`src/rtl/acorn_pkg.sv`:
```
// Shared ACORN-128 constants, finalization FSM encoding and the boolean helpers
// used by the keystream and feedback functions.
package acorn_pkg;

   localparam int STATE_W   = 293;
   localparam int TAG_W     = 128;
   localparam int N_STEPS   = 768;
   localparam int TAG_START = N_STEPS - TAG_W;
   localparam int CNT_W     = 10;

   localparam logic [CNT_W-1:0] CNT_TAG_START = CNT_W'(TAG_START);
   localparam logic [CNT_W-1:0] CNT_LAST      = CNT_W'(N_STEPS - 1);

   localparam logic [1:0] FSM_IDLE = 2'd0;
   localparam logic [1:0] FSM_RUN  = 2'd1;
   localparam logic [1:0] FSM_DONE = 2'd2;

   typedef logic [STATE_W-1:0] acorn_state_t;
   typedef logic [TAG_W-1:0]   acorn_tag_t;

   function automatic logic maj3(input logic x, input logic y, input logic z);
      return (x & y) ^ (x & z) ^ (y & z);
   endfunction

   function automatic logic ch3(input logic x, input logic y, input logic z);
      return (x & y) ^ (~x & z);
   endfunction

endpackage

```
`src/rtl/finalization_tag_steps.sv`:
```
// ACORN-128 step primitives: keystream bit generation and the one-step state
// update (LFSR mixing, nonlinear feedback, shift).
module ksg128
   import acorn_pkg::*;
(
   input  logic [STATE_W-1:0] state_in,
   output logic               ks_out
);

   logic mix61;
   logic mix154;
   logic mix193;
   logic mix230;
   logic unusedState;

   // The keystream sees the state after this step's LFSR mixing, so the four
   // mixed taps it needs are rebuilt here from the raw register.
   assign mix61  = state_in[61]  ^ state_in[23]  ^ state_in[0];
   assign mix154 = state_in[154] ^ state_in[111] ^ state_in[107];
   assign mix193 = state_in[193] ^ state_in[160] ^ state_in[154];
   assign mix230 = state_in[230] ^ state_in[196] ^ state_in[193];

   assign ks_out = state_in[12] ^ mix154
                 ^ maj3(state_in[235], mix61, mix193)
                 ^ ch3(mix230, state_in[111], state_in[66]);

   assign unusedState = ^state_in;

endmodule

module state_update128
   import acorn_pkg::*;
(
   input  logic [STATE_W-1:0] state_in,
   input  logic               ks_in,
   input  logic               ca_in,
   input  logic               cb_in,
   input  logic               mbit_in,
   output logic [STATE_W-1:0] state_out
);

   logic [STATE_W-1:0] mixed;
   logic               fbk;

   // Every mixing source is read before it is itself rewritten, so all terms
   // can be taken from the unmodified input.
   always_comb begin
      mixed      = state_in;
      mixed[289] = state_in[289] ^ state_in[235] ^ state_in[230];
      mixed[230] = state_in[230] ^ state_in[196] ^ state_in[193];
      mixed[193] = state_in[193] ^ state_in[160] ^ state_in[154];
      mixed[154] = state_in[154] ^ state_in[111] ^ state_in[107];
      mixed[107] = state_in[107] ^ state_in[66]  ^ state_in[61];
      mixed[61]  = state_in[61]  ^ state_in[23]  ^ state_in[0];
   end

   assign fbk = mixed[0] ^ ~mixed[107]
              ^ maj3(mixed[244], mixed[23], mixed[160])
              ^ (ca_in & mixed[196])
              ^ (cb_in & ks_in);

   assign state_out = {fbk ^ mbit_in, mixed[STATE_W-1:1]};

endmodule

```
`src/rtl/finalization_tag.sv`:
```
// ACORN-128 finalization: 768 update steps with m=0, ca=cb=1, collecting the
// keystream of the last 128 steps as the authentication tag.
module finalization_tag
   import acorn_pkg::*;
(
   input  logic               clk,
   input  logic               rst,
   input  logic               start,
   input  logic [STATE_W-1:0] state_in,
   output logic               busy,
   output logic               done,
   output logic [TAG_W-1:0]   tag_out,
   output logic [STATE_W-1:0] state_out
);

   logic [1:0]       fsm_q,      fsm_d;
   logic [CNT_W-1:0] count_q,    count_d;
   acorn_state_t     stateReg_q, stateReg_d;
   acorn_tag_t       tag_q,      tag_d;
   logic             busy_q,     busy_d;
   logic             done_q,     done_d;
   acorn_tag_t       tagOut_q,   tagOut_d;
   acorn_state_t     stateOut_q, stateOut_d;

   acorn_state_t     stateNext;
   logic             ksBit;

   ksg128 uKsg (
      .state_in (stateReg_q),
      .ks_out   (ksBit)
   );

   state_update128 uUpdate (
      .state_in  (stateReg_q),
      .ks_in     (ksBit),
      .ca_in     (1'b1),
      .cb_in     (1'b1),
      .mbit_in   (1'b0),
      .state_out (stateNext)
   );

   // The tag shifts in from the top, so after 128 insertions the first
   // collected keystream bit has arrived at bit 0.
   always_comb begin
      fsm_d      = fsm_q;
      count_d    = count_q;
      stateReg_d = stateReg_q;
      tag_d      = tag_q;
      busy_d     = busy_q;
      done_d     = done_q;
      tagOut_d   = tagOut_q;
      stateOut_d = stateOut_q;

      case (fsm_q)
         FSM_RUN: begin
            stateReg_d = stateNext;
            if (count_q >= CNT_TAG_START) begin
               tag_d = {ksBit, tag_q[TAG_W-1:1]};
            end
            if (count_q == CNT_LAST) begin
               fsm_d      = FSM_DONE;
               count_d    = '0;
               busy_d     = 1'b0;
               done_d     = 1'b1;
               tagOut_d   = tag_d;
               stateOut_d = stateNext;
            end else begin
               count_d = count_q + 1'b1;
            end
         end
         default: begin
            if (start) begin
               fsm_d      = FSM_RUN;
               count_d    = '0;
               stateReg_d = state_in;
               tag_d      = '0;
               busy_d     = 1'b1;
               done_d     = 1'b0;
               tagOut_d   = '0;
               stateOut_d = '0;
            end
         end
      endcase
   end

   always_ff @(posedge clk or posedge rst) begin
      if (rst) begin
         fsm_q      <= FSM_IDLE;
         count_q    <= '0;
         stateReg_q <= '0;
         tag_q      <= '0;
         busy_q     <= 1'b0;
         done_q     <= 1'b0;
         tagOut_q   <= '0;
         stateOut_q <= '0;
      end else begin
         fsm_q      <= fsm_d;
         count_q    <= count_d;
         stateReg_q <= stateReg_d;
         tag_q      <= tag_d;
         busy_q     <= busy_d;
         done_q     <= done_d;
         tagOut_q   <= tagOut_d;
         stateOut_q <= stateOut_d;
      end
   end

   assign busy      = busy_q;
   assign done      = done_q;
   assign tag_out   = tagOut_q;
   assign state_out = stateOut_q;

endmodule

```
`config.mk`:
```
export PLATFORM = asap7
export DESIGN_NAME = finalization_tag
export DESIGN_NICKNAME = d
export VERILOG_FILES = /design/src/rtl/acorn_pkg.sv /design/src/rtl/finalization_tag_steps.sv /design/src/rtl/finalization_tag.sv
export SDC_FILE = /design/constraint.sdc
export NUM_CORES = 2
export LEC_CHECK = 0
export BUFFER_PORTS_ARGS = -buffer_cell BUFx4_ASAP7_75t_R
export CORE_UTILIZATION = 53
export CORNER = BC
export DETAILED_ROUTE_END_ITERATION = 8
export PLACE_DENSITY = 0.88
export SKIP_LAST_GASP = 1
export SLEW_MARGIN = 25
export SYNTH_ARGS = -nofsm -noshare
export SYNTH_HDL_FRONTEND = slang
export SYNTH_SLANG_ARGS = --single-unit
```
`constraint.sdc`:
```
# times in ps, capacitances in fF
create_clock -name clk -period 4380 [get_ports clk]
set_input_delay 657 -clock clk [delete_from_list [all_inputs] [get_ports clk]]
set_output_delay 657 -clock clk [all_outputs]
set_load 2 [all_outputs]
```
# Word-level counts from Yosys, hierarchy flattened
# Index checks and enable logic that the tools add are counted.
[word_totals]
register_bits = 856
input_bits = 296
output_inout_bits = 423
[op_classes]
n_addsub = 1
n_lt_le_gt_ge = 1
eq_ne = 3
n_mux = 22
n_bitwise = 34
n_reduce_logical = 2
[ops]
columns = ["cell", "n"]
rows = [
  ["$mux 293", 5],
  ["$mux 128", 5],
  ["$mux 10", 3],
  ["$xor 1x1->1", 24],
  ["$add 10x1->10 const B", 1],
  ["$eq 10x10->1 const B", 1],
  ["$ge 10x10->1 const B", 1],
  ["$and 1x1->1", 8],
  ["$mux 1", 6],
  ["$mux 2", 3],
  ["$eq 2x1->1 const B", 1],
  ["$ne 2x2->1 const B", 1],
  ["$not 1->1", 2],
  ["$reduce_and 2->1", 1],
  ["$reduce_bool 2->1", 1],
]

# Depth between registers and ports, before layout
[logic_depth]
ltp_word = 10
mapped_depth = 8
ltp_nobuf = 7

# Modules after synthesis
# From an unflattened synthesis, not the netlist that was laid out.
[unflattened]
hier_cells = 4836
area_unflattened_um2 = 661.145
[by_module_without_submodules]
columns = ["module", "n_inst", "cells_per_inst", "area_per_inst_um2"]
rows = [
  ["finalization_tag", 1, 4512, 634.740],
  ["state_update128", 1, 306, 23.970],
  ["ksg128", 1, 18, 2.435],
]

# Worst setup path before layout
# Ideal clock, no wire load.
[synth_timing]
kind = "input to register"
start = "in start"
end = "reg tag_q[10]"
arrival_time_ps = 784.5
t_required_ps = 4364.3
slack_ps = 3579.8
path_stages = 6
n_path_buf = 3
path_cell_list = "BUFx2 > NAND2x1 > NAND2x1 > BUFx2 > BUFx2 > OAI22x1"
[synth_between]
elab_chain_len = 1
[synth_rtl]
columns = ["element", "line", "text"]
rows = [
  ["from (decl)", "finalization_tag.sv:8", "input logic start,"],
  ["$reduce_bool 2->1 (no source line)", "--", ""],
  ["to (signal assigned)", "finalization_tag.sv:100", "tag_q <= tag_d;"],
  ["to (decl)", "finalization_tag.sv:19", "acorn_tag_t tag_q, tag_d;"],
]
# Every way passes these cells.
# A chain may end at the register's enable or synchronous reset.

# Worst setup path in the final report
[layout_timing]
start = "in start"
end = "reg stateOut_q[175] (netlist: state_out[175])"
[layout_between]
elab_chain_len = 2
[layout_rtl]
columns = ["element", "line", "text"]
rows = [
  ["$reduce_bool 2->1 (no source line)", "--", ""],
  ["$reduce_and 2->1 (no source line)", "--", ""],
  ["to (signal assigned)", "finalization_tag.sv:104", "stateOut_q <= stateOut_d;"],
  ["to (decl)", "finalization_tag.sv:23", "acorn_state_t stateOut_q, stateOut_d;"],
]
# Every way passes these cells.

==> key figures <==
Power and ir drop
  • Comb pwr share: 0.215
  • Sw frac: 0.3244
  • Internal power: around 0.00053 W
  • Design Power: around 0.00078 W
  • P_sw: about 0.00025 W
  • Clock power frac: 0.274
  • Reg power frac: 0.512
  • P per Cell Area: about 1100 mW/mm²
  • Worst VDD drop: 0.0006729 V
  • P_leak: 332.0 nW

Critical path
  • CP Class: primary input to flop
  • Buf/Inv on CP: 4
  • R2R Path End: state_out[175]
  • Worst path cell trace: BUFx10 > NAND2x1 > NAND2x2 > BUFx6f > BUFx16f > BUFx3 > OAI21x1
  • Setup slack, reg-to-reg: 3752 ps
  • Arr. time, crit path: 1065 ps
  • CP Data Required Time: around 4400 ps
  • Worst setup startpoint: start
  • R2R depth: 8
  • Worst Setup EP: state_out[175]
  • CP Max Fanout: a little over 50
  • CP peak stage delay: between 60 and 70 ps
  • CP max-delay cell: BUFx3
  • FF-to-FF Start: fsm_q[0]
  • Delay-heaviest family, CP: buffers and inverters
  • Startpoint Class: primary input
  • Worst path depth: 7
  • Worst setup EP type: flop

Yosys
  • Post-synthesis compound-gate area fraction: 0.2469
  • Post-synthesis cell area: ~590 µm²
  • Syn avg cell area: around 0.16 µm²
  • Dominant cell type by area after synthesis: DFFASRHQNx1
  • Adder-cell share of the synthesized area: 0.0004438
  • Synth Register Bits: between 800 and 900
  • Register area share after synthesis: 0.5474
  • Synth cell types: 29
  • Yosys top cell area share: 0.5474
  • Top post-synthesis cells by area: DFFASRHQNx1 55%, OAI21x1 8.4%, OR3x1 6.2%
  • Simple-gate share of the synthesized area: 0.1205
  • Cell count after synthesis: around 3,700
  • XOR/XNOR Fraction of Synth Area: 0.005695
  • YS warnings: 1
  • Main combinational cell family by area after synthesis: compound AO/OA/AOI/OAI gates

Global route
  • Remaining global-route overflow: 0
  • Tot GR Track Use: 0.1322
  • Largest net degree at the start of global routing: 192
  • First-pass GRT wire length: 21,420 µm
  • Vias in the first global route: 37,220

Place
  • DP HPWL: 10,070 µm
  • Setup WS pre-CTS: roughly 3300 ps
  • Placed cells: roughly 5,300
  • IO buf count: slightly above 700
  • GPL Wtd Cong: ~0.61

Clocking
  • CTS tree: built
  • Clk pin slew, worst setup/hold paths: ~18 ps
  • Skew-Pair Late Insertion Delay: 85 ps
  • Total clock sinks: ~850
  • Post-CTS Setup Inserts: 0
  • CTS Buffer Depth: 3
  • PostCTS Resize Cnt: 0
  • Clock buffer count from CTS: 44
  • Clk root buf: BUFx8
  • H-Tree Depth: 2
  • Hold_buf cts: 0

Job
  • MaxCap Viol Count: 0

Routing
  • Antenna-violating nets left: 0
  • Drt wl/cell: approximately 2.6 µm
  • Pre-Repair DR Iteration Count: 4
  • Drt first-iter violations: around 1,600
  • Via Count: about 42,000
  • Final WL: about 14,000 µm
  • Drt drc: 0
  • Via-to-Cell Ratio: a little under 8

Floorplan
  • # rows: about 120
  • Total die area: 0.001253 mm²
  • Core area: 0.001108 mm²
  • IO Count: approximately 720
  • Initial Utilization: 0.5336
  • Die height: between 30 and 40 µm
  • Die X: about 35 µm

Final layout
  • Share of cells above drive strength 1: 0.2560
  • P&R area growth vs syn: 20.72%
  • Most frequent cells in the layout: 854 x DFFASRHQNx1, 854 x TIEHIx1, 717 x BUFx4, 491 x INVx1, 425 x OAI21x1
  • Non-Filler Instances: 5,418
  • # fillers: 4,935
  • Nets: 5,371
  • Ant diodes: 0

STA
  • Final Hold Viols: 0
  • Relative slew slack: 0.1241
  • Min cycle time layout: slightly above 1000 ps
  • Post-route setup TNS: 0 ps
  • Final Max Tran Viols: 0
  • Clock skew: 10.18 ps
  • Worst Tran Pin Value: ~280 ps
  • RSZ-0062 raised after global routing: false
  • Final WS setup: between 3000 and 4000 ps
  • Setup Viol. Count Final: 0
  • Tcrit/Tclk final: 0.2297
  • Top achievable clock speed: 994.0 MHz

Outcome
  • Outcome: finished, final reports clean

Worst hold path
  • Worst min-delay path category: flop to flop
-- registers in the layout, indices dropped and copies added, names as in the netlist --
name and cells:
stateReg_q 293, tag_q 128, tag_out 128, fsm_q 2, count_q 10, state_out 293
-- power by group through the flow --
stage / Combinational, W / Clock, W / Sequential [W]
after floorplan: 0.000123 / 0 / 0.000407
after global placement: 0.000164 / 0 / 0.000403
after detailed placement: 0.000167 / 0 / 0.000405
after CTS: 0.000167 / 0.000214 / 0.000399
after global routing: 0.000175 / 0.000222 / 0.000404
final: 0.000168 / 0.000214 / 0.000400
-- routing by layer --
layer	GRT usage	wire [µm]
M2	0.3121	4327
M3	0.2468	6666
M4	0.06760	2657
M5	0.03194	558
M6	0	6
M7	0.0006170	12
-- worst min path at each step --
| stage | start | end | slack [ps] | cells past startpoint |
|---|---|---|---|---|
| finish | stateReg_q[138] | stateReg_q[137] | 33 | 1 |
| global route | stateReg_q[200] | stateReg_q[199] | 33 | 1 |
| CTS | stateReg_q[46] | stateReg_q[45] | 33 | 1 |
| detailed placement | state_out[82] | state_out[82] | 38 | 1 |
| global placement | state_out[88] | state_out[88] | 38 | 1 |
| floorplan | state_out[229] | state_out[229] | 37 | 1 |
-- synth_stat cells --
cell,number
OR4x1,2
AND2x2,131
BUFx2,275
NOR2x1,6
AO222x2,59
TIEHIx1,1
AO221x1,1
NAND2x2,1
BUFx4f,32
DFFASRHQNx1,854
OA21x2,3
AND4x1,2
AO21x1,143
OA211x2,232
AND3x1,6
XNOR2x2,19
OR2x2,3
AO32x1,1
AOI21x1,233
XOR2x2,2
BUFx3,16
OR5x1,2
OR3x1,422
OAI21x1,425
OAI22x1,129
MAJx2,2
NAND2x1,236
INVx1,492
NAND3x1,1
-- final cells by class --
type	instances	area, µm²	area share
sequential	854	323.7	0.4534
multi-input combinational	2061	221.3	0.3099
timing repair buffer	768	82.19	0.1151
tie	854	37.35	0.05232
inverter	492	21.55	0.03018
clock buffer	63	16.14	0.02261
tap	308	8.981	0.01258
clock inverter	18	2.756	0.003860
-- kinds of logic (layout without fill, tap and decap cells) --
group,count (synthesis),count (layout)
AO/OA/AOI/OAI,1226,1226
flip-flops,854,854
buffers and inverters,815,1341
AND/OR/NAND/NOR,812,812
XOR/XNOR,21,21
adder cells (fa/ha/maj),2,2
other,1,854
-- stage by stage --
stage	util	hold WS (ps)	cell area, µm²
2_1_floorplan	-	36.87	628.7
3_3_place_gp	0.6230	37.77	690.5
6_report	0.6442	33.19	714.0
3_5_place_dp	0.6234	37.92	690.9
4_1_cts	0.6404	32.95	709.8
5_1_grt	0.6442	32.90	714.0
No activity file was read; power rests on OpenSTA's default activity.
